===== src/rtl/stream_output_handler.sv =====
// stream_output_handler
// Packs engine hit reports and end-of-query notifications into 128-bit
// stream output words. A single output register is refilled every cycle
// the downstream buffer is ready, so throughput is one word per cycle.
// Per-query hit count (saturating) and maximum score are accumulated
// between done notifications and reported in the done word.

module stream_output_handler (
    input  logic         clk,
    input  logic         rst,

    input  logic         hit_valid_in,
    output logic         hit_rdy_out,
    input  logic [27:0]  hit_ref_pos_in,
    input  logic [15:0]  hit_query_pos_in,
    input  logic [15:0]  hit_query_id_in,
    input  logic [31:0]  hit_score_in,

    input  logic         done_valid_in,
    output logic         done_rdy_out,
    input  logic [15:0]  done_query_id_in,

    output logic [127:0] so_data,
    output logic         so_valid,
    input  logic         so_rdy
);

    // Output word layout, most significant field first.
    typedef struct packed {
        logic [31:0] score;      // [127:96]
        logic [15:0] query_id;   // [95:80]
        logic [15:0] hit_count;  // [79:64]
        logic [15:0] zero;       // [63:48]
        logic [15:0] query_pos;  // [47:32]
        logic [3:0]  word_type;  // [31:28]
        logic [27:0] ref_pos;    // [27:0]
    } so_word_t;

    localparam logic [3:0]  TYPE_HIT  = 4'h1;
    localparam logic [3:0]  TYPE_DONE = 4'h2;
    localparam logic [15:0] CNT_MAX   = 16'hFFFF;

    typedef enum logic {
        OUT_EMPTY = 1'b0,
        OUT_FULL  = 1'b1
    } out_state_e;

    out_state_e  state_q,     state_d;
    so_word_t    so_data_q,   so_data_d;
    logic        so_valid_q,  so_valid_d;
    logic [15:0] hit_cnt_q,   hit_cnt_d;
    logic [31:0] max_score_q, max_score_d;

    logic space;
    logic hit_acc;
    logic done_acc;
    logic load;

    // Accept logic: the output register has room when empty or when it is
    // being drained this cycle; hits take strict priority over done.
    always_comb begin
        space    = (state_q == OUT_EMPTY) | so_rdy;
        hit_acc  = hit_valid_in & space;
        done_acc = done_valid_in & space & ~hit_valid_in;
        load     = hit_acc | done_acc;
    end

    assign hit_rdy_out  = space;
    assign done_rdy_out = space & ~hit_valid_in;
    assign so_data      = so_data_q;
    assign so_valid     = so_valid_q;

    // Next-state computation for the output FSM, output word and counters.
    always_comb begin
        // NOTE: every variable gets a hold default first so no path leaves
        // it unassigned, which would otherwise infer a latch.
        state_d     = state_q;
        so_data_d   = so_data_q;
        hit_cnt_d   = hit_cnt_q;
        max_score_d = max_score_q;

        if (state_q == OUT_EMPTY) begin
            if (load) begin
                state_d = OUT_FULL;
            end
        end else begin
            if (so_rdy && !load) begin
                state_d = OUT_EMPTY;
            end
        end
        so_valid_d = (state_d == OUT_FULL);

        if (hit_acc) begin
            so_data_d.score     = hit_score_in;
            so_data_d.query_id  = hit_query_id_in;
            so_data_d.hit_count = 16'h0;
            so_data_d.zero      = 16'h0;
            so_data_d.query_pos = hit_query_pos_in;
            so_data_d.word_type = TYPE_HIT;
            so_data_d.ref_pos   = hit_ref_pos_in;

            if (hit_cnt_q != CNT_MAX) begin
                hit_cnt_d = hit_cnt_q + 16'd1;
            end
            if (hit_score_in > max_score_q) begin
                max_score_d = hit_score_in;
            end
        end else if (done_acc) begin
            // The done word reports the totals accumulated before this cycle.
            so_data_d.score     = max_score_q;
            so_data_d.query_id  = done_query_id_in;
            so_data_d.hit_count = hit_cnt_q;
            so_data_d.zero      = 16'h0;
            so_data_d.query_pos = 16'h0;
            so_data_d.word_type = TYPE_DONE;
            so_data_d.ref_pos   = 28'h0;

            hit_cnt_d   = 16'h0;
            max_score_d = 32'h0;
        end
    end

    // State register; a synchronous reset drops any pending word and
    // clears the per-query accumulators.
    always_ff @(posedge clk) begin
        // NOTE: non-blocking assignments so every flop samples the values
        // computed before this edge, independent of statement order.
        if (rst) begin
            state_q     <= OUT_EMPTY;
            so_valid_q  <= 1'b0;
            so_data_q   <= '0;
            hit_cnt_q   <= 16'h0;
            max_score_q <= 32'h0;
        end else begin
            state_q     <= state_d;
            so_valid_q  <= so_valid_d;
            so_data_q   <= so_data_d;
            hit_cnt_q   <= hit_cnt_d;
            max_score_q <= max_score_d;
        end
    end

endmodule

===== config.mk =====
export PLATFORM = ihp-sg13g2
export DESIGN_NAME = stream_output_handler
export DESIGN_NICKNAME = d
export VERILOG_FILES = /design/src/rtl/stream_output_handler.sv
export SDC_FILE = /design/constraint.sdc
export NUM_CORES = 1
export LEC_CHECK = 0
export ABC_AREA = 1
export CAP_MARGIN = 20
export CORE_ASPECT_RATIO = 1.4
export CORE_MARGIN = 20
export CORE_UTILIZATION = 60
export DETAILED_ROUTE_END_ITERATION = 8
export DONT_BUFFER_PORTS = 1
export PLACE_DENSITY = 0.81
export SLEW_MARGIN = 25
export SYNTH_ARGS = -nofsm -noshare
export SYNTH_HDL_FRONTEND = slang
export SYNTH_SLANG_ARGS = --single-unit

===== constraint.sdc =====
create_clock -name clk -period 1.9 [get_ports clk]
set_input_delay 0.285 -clock clk [delete_from_list [all_inputs] [get_ports clk]]
set_output_delay 0.285 -clock clk [all_outputs]
set_load 0.01 [all_outputs]

===== ihp-sg13g2_excerpts/config.mk =====
# Excerpt of ihp-sg13g2/config.mk
# The design's config.mk overrides what is set with ?=.
export DONT_USE_CELLS += \
sg13g2_lgcp_1 \
sg13g2_sighold \
sg13g2_slgcp_1 \
sg13g2_dfrbp_2
export CORE_MARGIN ?= 17.5
export PLACE_DENSITY ?= 0.65
export MIN_ROUTING_LAYER    ?= Metal2
export MAX_ROUTING_LAYER    ?= Metal5

===== ihp-sg13g2_excerpts/tech.lef =====
# Excerpt of ihp-sg13g2/lef/sg13g2_tech.lef
LAYER Metal1
  TYPE ROUTING ;
  DIRECTION HORIZONTAL ;
  PITCH 0.42 ;
  WIDTH 0.16 ;
END Metal1
LAYER Metal2
  TYPE ROUTING ;
  DIRECTION VERTICAL ;
  PITCH 0.48 ;
  WIDTH 0.20 ;
END Metal2
LAYER Metal3
  TYPE ROUTING ;
  DIRECTION HORIZONTAL ;
  PITCH 0.42 ;
  WIDTH 0.20 ;
END Metal3
LAYER Metal4
  TYPE ROUTING ;
  DIRECTION VERTICAL ;
  PITCH 0.48 ;
  WIDTH 0.20 ;
END Metal4
LAYER Metal5
  TYPE ROUTING ;
  DIRECTION HORIZONTAL ;
  PITCH 0.42 ;
  WIDTH 0.20 ;
END Metal5
# Excerpt of ihp-sg13g2/lef/sg13g2_stdcell.lef
SITE CoreSite
  CLASS CORE ;
  SIZE 0.48 BY 3.78 ;
END CoreSite

===== ihp-sg13g2_excerpts/setRC.tcl =====
# Excerpt of ihp-sg13g2/setRC.tcl
# Resistance in kohm and capacitance in pF, per um of wire. Final timing uses extracted values instead.
set_layer_rc -layer Metal2 -resistance 2.53519E-03 -capacitance 1.69121E-04
set_layer_rc -layer Metal3 -resistance 1.54329E-03 -capacitance 1.82832E-04
set_layer_rc -layer Metal4 -resistance 6.31424E-04 -capacitance 1.66454E-04
set_layer_rc -layer Metal5 -resistance 6.84051E-04 -capacitance 8.57431E-05
set_wire_rc -signal -resistance 2.07259E-03 -capacitance 1.73072E-04
set_wire_rc -clock -resistance 2.48603E-03 -capacitance 1.44812E-04

===== ihp-sg13g2_excerpts/cells.lib =====
/* An excerpt, not the whole library; the values are those that the flow read. It holds, for a
   selection of cell families, the type with the most total area after synthesis of run 1. It also
   covers part of the worst setup path after layout of run 1. Some of that path's arcs have their
   delay table, with only the index points near the path's slews and loads. Everything else is left
   out. */
/* ihp-sg13g2/lib/sg13g2_stdcell_typ_1p20V_25C.lib */
library (sg13g2_stdcell_typ_1p20V_25C) {
  delay_model : table_lookup;
  capacitive_load_unit (1,pf);
  leakage_power_unit : "1pW";
  time_unit : "1ns";
  voltage_unit : "1V";
  input_threshold_pct_fall : 50;
  input_threshold_pct_rise : 50;
  nom_temperature : 25;
  nom_voltage : 1.2;
  output_threshold_pct_fall : 50;
  output_threshold_pct_rise : 50;
  slew_lower_threshold_pct_fall : 20;
  slew_lower_threshold_pct_rise : 20;
  slew_upper_threshold_pct_fall : 80;
  slew_upper_threshold_pct_rise : 80;
  operating_conditions (sg13g2_stdcell_typ_1p20V_25C) {
    process : 1;
    temperature : 25;
    voltage : 1.2;
  }
  lu_table_template (TIMING_DELAY_7x7ds1) {
    variable_1 : input_net_transition;
    variable_2 : total_output_net_capacitance;
  }
  cell (sg13g2_a21oi_1) {
    area : 9.072;
    cell_leakage_power : 114.477;
    pin (Y) {
      direction : "output";
      function : "!((A1*A2)+B1)";
      timing () {
        related_pin : "A1";
        timing_sense : negative_unate;
        timing_type : combinational;
        cell_rise (TIMING_DELAY_7x7ds1) {
          index_1 ("0.0186, 0.0966, 0.174");
          index_2 ("0.001, 0.0234, 0.039");
          values ( \
            "0.0469102, 0.178703, 0.268736", \
            "0.0726478, 0.211162, 0.301619", \
            "0.0867366, 0.238452, 0.33006" \
          );
        }
      }
    }
    pin (A1) {
      direction : "input";
      capacitance : 0.00301392;
      rise_capacitance : 0.00298592;
      fall_capacitance : 0.00304192;
    }
    pin (A2) {
      direction : "input";
      capacitance : 0.00304949;
      rise_capacitance : 0.00309582;
      fall_capacitance : 0.00300316;
    }
    pin (B1) {
      direction : "input";
      capacitance : 0.00287829;
      rise_capacitance : 0.0029488;
      fall_capacitance : 0.00280779;
    }
  }
  cell (sg13g2_buf_1) {
    area : 7.2576;
    cell_leakage_power : 110.317;
    pin (X) {
      direction : "output";
      function : "A";
      timing () {
        related_pin : "A";
        timing_sense : positive_unate;
        timing_type : combinational;
        cell_rise (TIMING_DELAY_7x7ds1) {
          index_1 ("0.0186, 0.0966");
          index_2 ("0.0234, 0.039, 0.0648");
          values ( \
            "0.115315, 0.158891, 0.230819", \
            "0.149228, 0.192875, 0.26469" \
          );
        }
      }
    }
    pin (A) {
      direction : "input";
      capacitance : 0.00226339;
      rise_capacitance : 0.00229273;
      fall_capacitance : 0.00223405;
    }
  }
  cell (sg13g2_dfrbpq_1) {
    area : 48.9888;
    cell_leakage_power : 510.516;
    pin (Q) {
      direction : "output";
      function : "IQ";
      timing () {
        related_pin : "CLK";
        timing_sense : non_unate;
        timing_type : rising_edge;
        cell_rise (TIMING_DELAY_7x7ds1) {
          index_1 ("0.0186, 0.0966");
          index_2 ("0.001, 0.0234, 0.039");
          values ( \
            "0.156312, 0.221556, 0.264872", \
            "0.193883, 0.259702, 0.303134" \
          );
        }
      }
    }
    pin (CLK) {
      direction : "input";
      capacitance : 0.00276968;
      rise_capacitance : 0.00296935;
      fall_capacitance : 0.00253673;
    }
    pin (D) {
      direction : "input";
      capacitance : 0.00141962;
      rise_capacitance : 0.00140953;
      fall_capacitance : 0.00142972;
    }
    pin (RESET_B) {
      direction : "input";
      capacitance : 0.00508666;
      rise_capacitance : 0.00509659;
      fall_capacitance : 0.00507838;
    }
    ff (IQ,IQN) {
      clear : "RESET_B'";
      clocked_on : "CLK";
      next_state : "D";
    }
  }
  cell (sg13g2_nand2_1) {
    area : 7.2576;
    cell_leakage_power : 81.2456;
    pin (Y) {
      direction : "output";
      function : "!(A*B)";
    }
    pin (A) {
      direction : "input";
      capacitance : 0.00288593;
      rise_capacitance : 0.00292764;
      fall_capacitance : 0.00284422;
    }
    pin (B) {
      direction : "input";
      capacitance : 0.00297812;
      rise_capacitance : 0.00309603;
      fall_capacitance : 0.0028602;
    }
  }
  cell (sg13g2_nand4_1) {
    area : 10.8864;
    pin (Y) {
      direction : "output";
      function : "!(A*B*C*D)";
      timing () {
        related_pin : "D";
        timing_sense : negative_unate;
        timing_type : combinational;
        cell_fall (TIMING_DELAY_7x7ds1) {
          index_1 ("0.0966, 0.174, 0.3294");
          index_2 ("0.001, 0.0234");
          values ( \
            "0.108794, 0.289985", \
            "0.1265, 0.313436", \
            "0.15249, 0.354015" \
          );
        }
      }
    }
    pin (A) {
      direction : "input";
      capacitance : 0.00287103;
      rise_capacitance : 0.00290247;
      fall_capacitance : 0.00283958;
    }
    pin (B) {
      direction : "input";
      capacitance : 0.00301034;
      rise_capacitance : 0.00310698;
      fall_capacitance : 0.00291369;
    }
    pin (C) {
      direction : "input";
      capacitance : 0.00302907;
      rise_capacitance : 0.00313842;
      fall_capacitance : 0.00291972;
    }
    pin (D) {
      direction : "input";
      capacitance : 0.00299934;
      rise_capacitance : 0.00312127;
      fall_capacitance : 0.00287742;
    }
  }
  cell (sg13g2_nor2_1) {
    area : 7.2576;
    cell_leakage_power : 82.9235;
    pin (Y) {
      direction : "output";
      function : "!(A+B)";
    }
    pin (A) {
      direction : "input";
      capacitance : 0.00304068;
      rise_capacitance : 0.00301218;
      fall_capacitance : 0.00306918;
    }
    pin (B) {
      direction : "input";
      capacitance : 0.00291906;
      rise_capacitance : 0.00299277;
      fall_capacitance : 0.00284534;
    }
  }
  cell (sg13g2_nor3_2) {
    area : 16.3296;
    pin (Y) {
      direction : "output";
      function : "!(A+B+C)";
      timing () {
        related_pin : "C";
        timing_sense : negative_unate;
        timing_type : combinational;
        cell_rise (TIMING_DELAY_7x7ds1) {
          index_1 ("0.0186, 0.0966, 0.174, 0.3294");
          index_2 ("0.001, 0.0468");
          values ( \
            "0.0462979, 0.253526", \
            "0.0695274, 0.282839", \
            "0.0837911, 0.313448", \
            "0.103388, 0.372808" \
          );
        }
      }
    }
    pin (A) {
      direction : "input";
      capacitance : 0.00575969;
      rise_capacitance : 0.00569391;
      fall_capacitance : 0.00582547;
    }
    pin (B) {
      direction : "input";
      capacitance : 0.0057518;
      rise_capacitance : 0.00575015;
      fall_capacitance : 0.00575344;
    }
    pin (C) {
      direction : "input";
      capacitance : 0.00557185;
      rise_capacitance : 0.00574315;
      fall_capacitance : 0.00540054;
    }
  }
}

After elaboration in Yosys (flattened, before gate mapping)
Index checks and enable logic that the tools add are counted.
W data, S select, Z words.
{"block": "word_totals", "register_bits": 159, "latchBits": 0, "ramBits": 0, "rom_bits": 0, "inputBits": 113, "word_cells": 40, "n_memories": 0}
{"block": "classes", "n_addsub": 1, "mul": 0, "n_div": 0, "n_lt_le_gt_ge": 1, "eq_ne": 3, "shifts": 0, "mux": 11, "bitwise": 8, "reduce_logical": 6}
{"cell": "$mux W128", "n": 2}
{"cell": "$mux W32", "n": 3}
{"cell": "$mux W16", "n": 3}
{"cell": "$gt A32 B32 Y1", "n": 1}
{"cell": "$add A16 B1 Y16 const B", "n": 1}
{"cell": "$ne A16 B16 Y1 const B", "n": 1}
{"cell": "$and A1 B1 Y1", "n": 4}
{"cell": "$ne A2 B1 Y1 const B", "n": 2}
{"cell": "$reduce_and A2 Y1", "n": 2}
{"cell": "$mux W1", "n": 3}
{"cell": "$not A1 Y1", "n": 2}
{"cell": "$or A1 B1 Y1", "n": 2}
{"cell": "$reduce_bool A2 Y1", "n": 1}
{"cell": "$reduce_or A2 Y1", "n": 1}
{"cell": "$logic_and A1 B1 Y1", "n": 1}
{"cell": "$logic_not A1 Y1", "n": 1}

Longest topological paths before layout
Gate-level depths: netlist of run 1.
{"block": "depth", "ltp_word": 9, "ltp_mapped": 18, "ltp_nobuf": 16}

Worst setup path before layout of run 1
No wires, ideal clock.
{"block": "synth_path", "path_type": "input to register", "startpoint": "input hit_score_in[30]", "endpoint": "register max_score_q[11]", "arrival_ps": 1440, "required_ps": 1779, "path_slack_ps": 340, "stages": 14, "path_buffers": 3, "cell_sequence": "inv_1 > o21ai_1 > nor3_1 > nand3_1 > nor3_1 > nand2b_1 > nor4_1 > nor2_1 > nand2_1 > buf_2 > buf_2 > buf_2 > a21oi_1 > nor2_1"}
{"block": "synth_via", "elab_chain_cells": 3}
{"item": "start, declared", "line_no": "17", "source": "input logic [31:0] hit_score_in,"}
{"item": "$gt A32 B32 Y1", "line_no": "105", "source": "if (hit_score_in > max_score_q) begin"}
{"item": "$ne A2 B1 Y1 (no line)"}
{"item": "$reduce_and A2 Y1 (no line)"}
{"item": "end signal, assigned", "line_no": "139", "source": "max_score_q <= max_score_d;"}
{"item": "end, declared", "line_no": "52", "source": "logic [31:0] max_score_q, max_score_d;"}
No other way between the ends.
A chain may end at the register's enable or synchronous reset.

Worst setup path after layout of run 1
{"block": "layout_path", "startpoint": "register hit_cnt_q[1]", "endpoint": "register hit_cnt_q[14]"}
{"block": "layout_via", "elab_chain_cells": 3, "elab_cells_between_ends": 6, "classes_between": "add/sub (1); eq/ne (2); mux (2); reduce/logical (1)"}
{"item": "start, declared", "line_no": "51", "source": "logic [15:0] hit_cnt_q, hit_cnt_d;"}
{"item": "start signal, assigned", "line_no": "138", "source": "hit_cnt_q <= hit_cnt_d;"}
{"item": "$add A16 B1 Y16 or $ne A16 B16 Y1 (tied branches)", "line_no": "103, 102"}
{"item": "$mux W16 or $ne A2 B1 Y1 (tied branches)"}
{"item": "$mux W16 or $reduce_and A2 Y1 (tied branches)"}
Several ways; a longest one is shown, not always the timed one. The select of a mux whose other input is x is not followed.

Use of the excerpt's cells after synthesis of run 1
{"cell_type": "dfrbpq_1", "n": 159, "area_um2": 7789.2}
{"cell_type": "nor2_1", "n": 162, "area_um2": 1175.7}
{"cell_type": "nand2_1", "n": 110, "area_um2": 798.3}
{"cell_type": "a21oi_1", "n": 85, "area_um2": 771.1}
{"cell_type": "buf_1", "n": 74, "area_um2": 537.1}
{"cell_type": "nor3_2", "n": 3, "area_um2": 49.0}
{"cell_type": "nand4_1", "n": 4, "area_um2": 43.5}
{"cell_type": "types not in the excerpt (20)", "n": 339, "area_um2": 3080.1}
{"cell_type": "total", "n": 936, "area_um2": 14244.1}

Worst setup path after layout of run 1, arc by arc
Extracted parasitics: loads include the wires, and delays are computed at the effective capacitance, not at the whole load.
{"block": "layout_launch", "path_type": "register to register", "launch_clk_at_ns": 0.3592}
{"cell_type": "dfrbpq_1", "arc": "CLK -> Q", "edge_in_out": "rise -> rise", "wire_delay_in_ns": 0.0000, "input_slew_ns": 0.0236, "fanout": 3, "load_cap_pF": 0.0165, "arc_delay_ns": 0.2037}
{"cell_type": "nand2_2", "arc": "B -> Y", "edge_in_out": "rise -> fall", "wire_delay_in_ns": 0.0002, "input_slew_ns": 0.0750, "fanout": 4, "load_cap_pF": 0.0203, "arc_delay_ns": 0.0968}
{"cell_type": "nor3_2", "arc": "C -> Y", "edge_in_out": "fall -> rise", "wire_delay_in_ns": 0.0001, "input_slew_ns": 0.0774, "fanout": 2, "load_cap_pF": 0.0104, "arc_delay_ns": 0.1071}
{"cell_type": "nand4_1", "arc": "B -> Y", "edge_in_out": "rise -> fall", "wire_delay_in_ns": 0.0002, "input_slew_ns": 0.1048, "fanout": 2, "load_cap_pF": 0.0136, "arc_delay_ns": 0.2031}
{"cell_type": "nor3_2", "arc": "C -> Y", "edge_in_out": "fall -> rise", "wire_delay_in_ns": 0.0002, "input_slew_ns": 0.1816, "fanout": 2, "load_cap_pF": 0.0132, "arc_delay_ns": 0.1462}
{"cell_type": "nand4_1", "arc": "D -> Y", "edge_in_out": "rise -> fall", "wire_delay_in_ns": 0.0002, "input_slew_ns": 0.1337, "fanout": 2, "load_cap_pF": 0.0125, "arc_delay_ns": 0.2114}
{"cell_type": "nor3_2", "arc": "C -> Y", "edge_in_out": "fall -> rise", "wire_delay_in_ns": 0.0001, "input_slew_ns": 0.1689, "fanout": 3, "load_cap_pF": 0.0120, "arc_delay_ns": 0.1378}
{"cell_type": "nand3_1", "arc": "A -> Y", "edge_in_out": "rise -> fall", "wire_delay_in_ns": 0.0001, "input_slew_ns": 0.1260, "fanout": 1, "load_cap_pF": 0.0062, "arc_delay_ns": 0.1117}
{"cell_type": "nand2_2", "arc": "A -> Y", "edge_in_out": "fall -> rise", "wire_delay_in_ns": 0.0000, "input_slew_ns": 0.0887, "fanout": 3, "load_cap_pF": 0.0128, "arc_delay_ns": 0.0597}
{"cell_type": "buf_1", "arc": "A -> X", "edge_in_out": "rise -> rise", "wire_delay_in_ns": 0.0001, "input_slew_ns": 0.0540, "fanout": 7, "load_cap_pF": 0.0288, "arc_delay_ns": 0.1457}
{"cell_type": "nand3_1", "arc": "A -> Y", "edge_in_out": "rise -> fall", "wire_delay_in_ns": 0.0002, "input_slew_ns": 0.1234, "fanout": 1, "load_cap_pF": 0.0038, "arc_delay_ns": 0.0944}
{"cell_type": "a21oi_1", "arc": "A1 -> Y", "edge_in_out": "fall -> rise", "wire_delay_in_ns": 0.0000, "input_slew_ns": 0.0720, "fanout": 1, "load_cap_pF": 0.0029, "arc_delay_ns": 0.0764}
{"block": "layout_capture", "arrival_ns": 1.9546, "required_ns": 2.1278, "path_slack_ns": 0.1732}

==> metrics.yaml, run 1 <==
synth_seq_area_share_pct: 54.7
die_w_um: 170
synthTopCellsByArea: "dfrbpq_1, nor2_1, nand2_1"
wl_per_cell_um: 26.1
synth-seq-cells: 159
fmax_ghz: 0.579
place.port_buffers: 0
yosysTopAreaCell: "dfrbpq_1"
slew_violations: 0
worst_slew_pin_slew_ns: 0.311
clockBufferDepth: 3
hold_slack_ns: -0.0132
cts_made_buffers: 49
dpl.cell_count: 1115
leakage_uw: 0.462
slowest_stage: "nand4_1"
overflow: 0
p_per_area_nw_per_um2: 533
path_clk_slew_ns: 0.02
crit_buf_inv: 1
setup_violations: 0
critPathLaunchType: "register"
crit_chain: "nand2_2, nor3_2, nand4_1, nor3_2, nand4_1, nor3_2, nand3_1, nand2_2, buf_1, nand3_1, a21oi_1"
fin_crit_ns: 1.73
fin_skew_ns: 0.00418
dieArea_um2: 37800
initial_core_util_pct: 61.9
cts_root_buffer: "buf_8"
critPathMaxStageDelay_ns: 0.21
ir_drop_v: 0.00644
place_congestion: 0.566
dpl.hpwl_um: 23900
tap_cells: 0
ys_types: 27
cp-end-kind: "register"
min_period_over_period_pct: 90.9
hold_viol_final: 25
maxCapViolCount: 0
drc: 0
critical_path_class: "reg -> reg"
grt_pass1_wl_um: 45800
yosysMostFrequentCell: "nor2_1"
critical_path_required_ns: 2.13
violations: "negative hold slack, max-fanout violations"
maxSlewHeadroom_pct: 87.6
vias: 6789
syn_area_um2: 14200
setup_tns_ns: 0
drt_iter0_markers: 399
ant_nets: 0
fillCellCount: 1063
syn_avg_cell_area_um2: 15.2
cpLargestDelayFamily: "simple AND/OR/NAND/NOR gates"
synth_top_area_share_pct: 54.7
dpl_cell_area_um2: 15500
dr.pass1.iters: 5
clk_latency_ns: 0.36
coreArea_um2: 23000
io_pins: 244
grt_max_degree: 113
cts_sinks: 159
fp.dieH_um: 222
grt_pass1_vias: 6707
multi_input_area_um2: 5320
area_growth_syn_to_layout_pct: 20.2
arrival_ns: 1.95
final_nets: 1284
via_per_inst: 5.80
grt_usage_pct: 10.7
drv_fanout: 2
rrSetupSlack_ns: 0.17
cp_common_cell: "nor3_2"
yosys-top-cells-count: "nor2_1, dfrbpq_1, nand2_1"
status: "finished with violations"
p_total_uw: 9140
synth_warnings: 1
htreeDepth: 5
netlist_instances: 936
antenna_found_initial: 0
drive_gt1_share_pct: 6.41
wl_um: 30500
cts_tree: "built"
hold_class: "in -> reg"
crit_path_max_fanout: 7
regArea_um2: 7790
rows: 47
postLayoutCellArea_um2: 17100
stdcell_count: 1170
diodes: 0
synthFlopType: "dfrbpq_1"
[cells in the final DEF, fill, tap and decap left out, drive strengths merged, types with 18 or more instances in the layout]
master,synthesis,layout
dfrbpq,159,159
inv,92,93
buf,82,138
nand3,65,65
nor2,162,162
tielo,1,18
o21ai,39,39
a22oi,67,67
tiehi,1,159
nand2,112,112
a21oi,88,88
a221oi,30,30
[final timing paths]
kind                            depth (start not counted)     startpoint             to
worst max-delay path                                   11   hit_cnt_q[1]  hit_cnt_q[14]
worst min-delay path                                    1            rst   hit_cnt_q[9]
worst max register to register                         11   hit_cnt_q[1]  hit_cnt_q[14]
worst min register to register                          2  hit_cnt_q[12]  hit_cnt_q[12]
[routing by layer]
| layer | vias up | share of wire (%) | routed length (µm) | GRT usage (%) |
|---|---|---|---|---|
| Metal1 | 3565 | - | - | - |
| Metal2 | 3074 | 56 | 17000 | 28.9 |
| Metal3 | 146 | 41 | 12700 | 15.5 |
| Metal4 | 4 | 2.6 | 806 | 0.0732 |
| Metal5 | - | 0.19 | 58 | 0 |
[power breakdown]
group,internal [µW],switching (µW)
logic,219,403
registers,4800,134
clock network,2490,1090
[per-stage QoR]
stage,util (%),worst slack [ns]
floorplan,-,0.340
global route,74.4,-0.0116
finish,74.4,0.173
global placement,67.5,0.121
CTS,74.1,0.0859
detailed placement,67.5,0.0516
[sequential cells by signal (all words and copies together), names as in the netlist]
name	count
so_data	110
hit_cnt_q	16
max_score_q	32
so_valid	1
[final cells by class]
cell class	count	area share, %
clock buffers	49	8.78
clock inverters	1	0.0318
inverters	92	2.94
multi-input cells	601	31.0
flip-flops and latches	159	45.5
tie cells	177	7.50
repair buffers	91	4.23
[cells by family after synthesis]
family                 count (synthesis)  share of synthesized area [%]
flip-flops                           159                           54.7
other                                  2                          0.102
buffers and inverters                174                           8.00
AND/OR/NAND/NOR                      376                           20.8
AO/OA/AOI/OAI                        225                           16.5
[what timing repair did]
action	CTS	global route
setup endpoints to repair	0	25
gates resized for setup	0	5
hold endpoints to repair	0	11
hold buffers	0	2
setup buffers	0	3
Power figures use the tool's default switching activity.
==> inputs of run 2 (changes only) <==
==> constraint.sdc (replaced) <==
create_clock -name clk -period 1.9 [get_ports clk]
set_input_delay 0.095 -clock clk [delete_from_list [all_inputs] [get_ports clk]]
set_output_delay 0.095 -clock clk [all_outputs]
set_load 0.01 [all_outputs]
==> metrics.yaml, run 2 (synthesized netlist as in run 1, its figures left out) <==
status: "finished with violations"
violations: "max-fanout violations"
grt_pass1_vias: 7684
worst_slew_pin_slew_ns: 0.262
grt_pass1_wl_um: 57600
cp.depth: 8
crit_buf_inv: 3
fin_ws_ns: 0.0554
post-route-util_pct: 84.4
most-common-layout-cells: "nor2_1, dfrbpq_1, tiehi, dlygate4sd3_1, nand2_1"
cpLargestDelayFamily: "buffers and inverters"
setup_tns_ns: 0
slew_violations: 0
final_nets: 1431
power_frac_clock_pct: 38.6
vias: 8281
leakage_uw: 0.399
stdcell_count: 1317
crit_path_max_fanout: 8
fmax_ghz: 0.542
via_per_inst: 6.29
power.share.sequential_pct: 52.0
r2r_end: "so_data[116]"
io_pins: 244
p_per_area_nw_per_um2: 488
dr.pass1.iters: 4
rrSetupSlack_ns: 0.06
cts_sinks: 159
combPwrFrac_pct: 9.3
setup_violations: 0
dpl.hpwl_um: 24000
fin_skew_ns: 0.00878
critPathLaunchType: "register"
swShare_pct: 19.1
ir_drop_v: 0.0147
area_growth_syn_to_layout_pct: 36.4
critPathMaxStageDelay_ns: 0.43
cts_root_buffer: "buf_8"
die_w_um: 170
initial_core_util_pct: 61.9
cts_tree: "built"
fp.dieH_um: 222
whs_path_depth: 4
maxCapViolCount: 0
min_period_over_period_pct: 97.1
overflow: 0
critical_path_required_ns: 2.14
place_congestion: 0.567
dpl.cell_count: 1108
p_total_uw: 9490
crit_chain: "nand2b_1, nand2_1, inv_2, nor2_2, buf_1, a221oi_1, nor2_1, dlygate4sd3_1"
largest_register_ff_count: 110
place.port_buffers: 0
power_switching_uw: 1810
arrival_ns: 2.08
final_common_cell: "nor2_1"
place_worst_setup_slack_ns: 0.0953
wl_per_cell_um: 30.7
grt_max_degree: 80
grt_usage_pct: 13.7
drive_gt1_share_pct: 6.38
drt_iter0_markers: 741
fin_crit_ns: 1.84
maxSlewHeadroom_pct: 89.6
rows: 47
worstRegToRegCells: 8
cp-end-kind: "register"
antenna_found_initial: 0
path_clk_slew_ns: 0.03
tap_cells: 0
coreArea_um2: 23000
slowest_stage: "dlygate4sd3_1"
htreeDepth: 5
hold_end: "so_data[72]"
clk_latency_ns: 0.37
min-delay-start: "rst"
reg2reg_from: "so_valid"
hold_class: "in -> reg"
clockBufferDepth: 3
critical_path_class: "reg -> reg"
diodes: 0
drv_fanout: 1
power.internal_uw: 7670
cts_made_buffers: 49
drc: 0
wl_um: 40500
dieArea_um2: 37800
hold_viol_final: 0
ant_nets: 0
## run 2: per-layer routing
metal	share of wire [%]	global-route usage, %	vias up	wire [µm]
Metal5	0.18	0	-	72
Metal2	52	38.0	3883	20900
Metal4	9.4	1.23	10	3800
Metal1	-	-	3865	-
Metal3	39	18.2	523	15700
## run 2: repair_timing
| action | 4_1_cts | 5_1_grt |
|---|---|---|
| gates resized for setup | 0 | 17 |
| hold endpoints to repair | 144 | 0 |
| setup buffers | 0 | 8 |
| hold buffers | 137 | 0 |
| setup endpoints to repair | 0 | 84 |
## run 2: layout make-up
class	instances	area, µm²
fill	762	3590
multi-input combinational	601	5330
tie	177	1280
clock inverter	1	5.44
timing repair buffer	238	3020
clock buffer	49	1500
inverter	92	504
sequential	159	7790
## run 2: power by group through the flow
stage	Clock, µW	Combinational [µW]	Sequential (µW)
global route	3810	966	4960
finish	3670	883	4940
global placement	0	571	4970
CTS	3630	798	4940
detailed placement	0	586	4970
floorplan	0	488	4920
## run 2: worst max path at each step
stage / startpoint / endpoint / slack, ns
finish: so_valid / so_data[116] / 0.06
detailed placement: max_score_q[31] / max_score_q[29] / 0.1
global placement: max_score_q[31] / max_score_q[14] / 0.15
CTS: so_valid / so_data[13] / 0.01
floorplan: hit_cnt_q[1] / hit_cnt_q[6] / 0.36
global route: so_valid / so_data[116] / -0.07
## run 2: metrics by stage
| stage | hold slack (ns) | cell area (µm²) |
|---|---|---|
| 2_1_floorplan | 0.216 | 15500 |
| 3_3_place_gp | 0.187 | 15500 |
| 3_5_place_dp | 0.189 | 15500 |
| 4_1_cts | 0.0332 | 19200 |
| 5_1_grt | 0.0650 | 19400 |
| 6_report | 0.0586 | 19400 |
## run 2: worst reg2reg max path, delay by kind of cell (launching register included)
| family | cells | stage delay, ns |
|---|---|---|
| compound gates | 1 | 0.15 |
| flops | 1 | 0.21 |
| buf+inv | 3 | 0.76 |
| simple gates | 4 | 0.59 |
==> inputs of run 3 (changes only) <==
--- a/config.mk
+++ b/config.mk
@@ -13,6 +13,7 @@
 export DETAILED_ROUTE_END_ITERATION = 8
 export DONT_BUFFER_PORTS = 1
 export PLACE_DENSITY = 0.81
+export RECOVER_POWER = 50
 export SLEW_MARGIN = 25
 export SYNTH_ARGS = -nofsm -noshare
 export SYNTH_HDL_FRONTEND = slang
==> metrics.yaml, run 3 (synthesized netlist as in run 1, its figures left out) <==
status: "finished with violations"
violations: "max-fanout violations"
dpl.cell_count: 1108
grt_usage_pct: 13.7
worst_slew_pin_slew_ns: 0.262
fin_ws_ns: 0.0557
fmax_ghz: 0.542
ant_nets: 0
p_per_area_nw_per_um2: 488
dpl.hpwl_um: 24000
overflow: 0
setup_violations: 0
crit_end: "so_data[116]"
die_w_um: 170
ir_drop_v: 0.0147
hold_viol_final: 0
cts_root_buffer: "buf_8"
drt_iter0_markers: 737
grt_pass1_vias: 7684
wl_per_cell_um: 30.7
place_congestion: 0.567
dieArea_um2: 37800
dr.pass1.iters: 4
diodes: 0
io_pins: 244
critical_path_required_ns: 2.14
maxCapViolCount: 0
clockBufferDepth: 3
htreeDepth: 5
grt_pass1_wl_um: 57600
fin_crit_ns: 1.84
critical_path_class: "reg -> reg"
stdcell_count: 1317
min_period_over_period_pct: 97.1
crit_start: "so_valid"
tap_cells: 0
final_nets: 1431
arrival_ns: 2.08
rows: 47
fin_skew_ns: 0.00873
p_total_uw: 9490
vias: 8293
hold_class: "in -> reg"
place.port_buffers: 0
cp-end-kind: "register"
coreArea_um2: 23000
crit_path_max_fanout: 8
cts_tree: "built"
grt_max_degree: 80
leakage_uw: 0.399
drive_gt1_share_pct: 6.30
worstRegToRegCells: 8
initial_core_util_pct: 61.9
place_worst_setup_slack_ns: 0.0953
largest_register_ff_count: 110
clk_latency_ns: 0.37
reg2reg_from: "so_valid"
drc: 0
maxSlewHeadroom_pct: 89.6
slew_violations: 0
path_clk_slew_ns: 0.03
antenna_found_initial: 0
via_per_inst: 6.30
most-common-layout-cells: "nor2_1, dfrbpq_1, tiehi, dlygate4sd3_1, nand2_1"
drv_fanout: 1
area_growth_syn_to_layout_pct: 36.4
rrSetupSlack_ns: 0.06
critPathLaunchType: "register"
cts_sinks: 159
fp.dieH_um: 222
r2r_end: "so_data[116]"
wl_um: 40500
cts_made_buffers: 49
final_common_cell: "nor2_1"
==> run 3: cell types whose count changed in the layout (fill, tap and decap cells not counted) <==
cell,previous run,this run
buf_1,81,82
buf_2,18,17
==> run 3: where the power goes <==
part	switching [µW]	internal, µW
clock network	1170	2500
logic	503	380
registers	142	4800
total	1810	7670
==> run 3: layer usage <==
layer | track usage, % | vias to the layer above | routed length (µm)
Metal5 | 0 | - | 72
Metal4 | 1.23 | 10 | 3830
Metal3 | 18.2 | 525 | 15800
Metal2 | 38.0 | 3893 | 20800
Metal1 | - | 3865 | -
==> run 3: area by class of cell <==
cell class,count,area [µm²]
clock inverter,1,5.44
multi-input combinational,601,5330
timing repair buffer,238,3020
fill,761,3600
inverter,92,504
sequential,159,7790
clock buffer,49,1500
tie,177,1280
==> run 3: worst min-delay path by stage <==
| stage | startpoint | slack [ns] | endpoint | depth (start not counted) |
|---|---|---|---|---|
| 2_1_floorplan | done_valid_in | 0.22 | so_valid | 2 |
| 3_3_place_gp | rst | 0.19 | so_data[81] | 1 |
| 3_5_place_dp | rst | 0.19 | hit_cnt_q[8] | 1 |
| 4_1_cts | rst | 0.03 | so_data[65] | 4 |
| 5_1_grt | rst | 0.06 | so_data[72] | 4 |
| 6_report | rst | 0.06 | so_data[72] | 4 |
==> run 3: per-stage QoR <==
step | util [%] | hold WS (ns) | cell area [µm²] | TNS [ns]
finish | 84.4 | 0.0584 | 19400 | 0
global route | 84.4 | 0.0650 | 19400 | -0.335
CTS | 83.5 | 0.0332 | 19200 | 0
detailed placement | 67.2 | 0.189 | 15500 | 0
global placement | 67.2 | 0.187 | 15500 | 0
floorplan | - | 0.216 | 15500 | 0
==> run 3: critical path, stage by stage (launching register included) <==
cell	delay, ns
dfrbpq_1	0.21
nand2b_1	0.15
nand2_1	0.14
inv_2	0.10
nor2_2	0.18
buf_1	0.23
a221oi_1	0.15
nor2_1	0.12
dlygate4sd3_1	0.43
==> run 3: what timing repair did <==
action,4_1_cts,5_1_grt
endpoints found under the hold margin,144,0
hold buffers,137,0
endpoints found under the setup margin,0,84
setup buffers,0,8
resized for setup,0,17
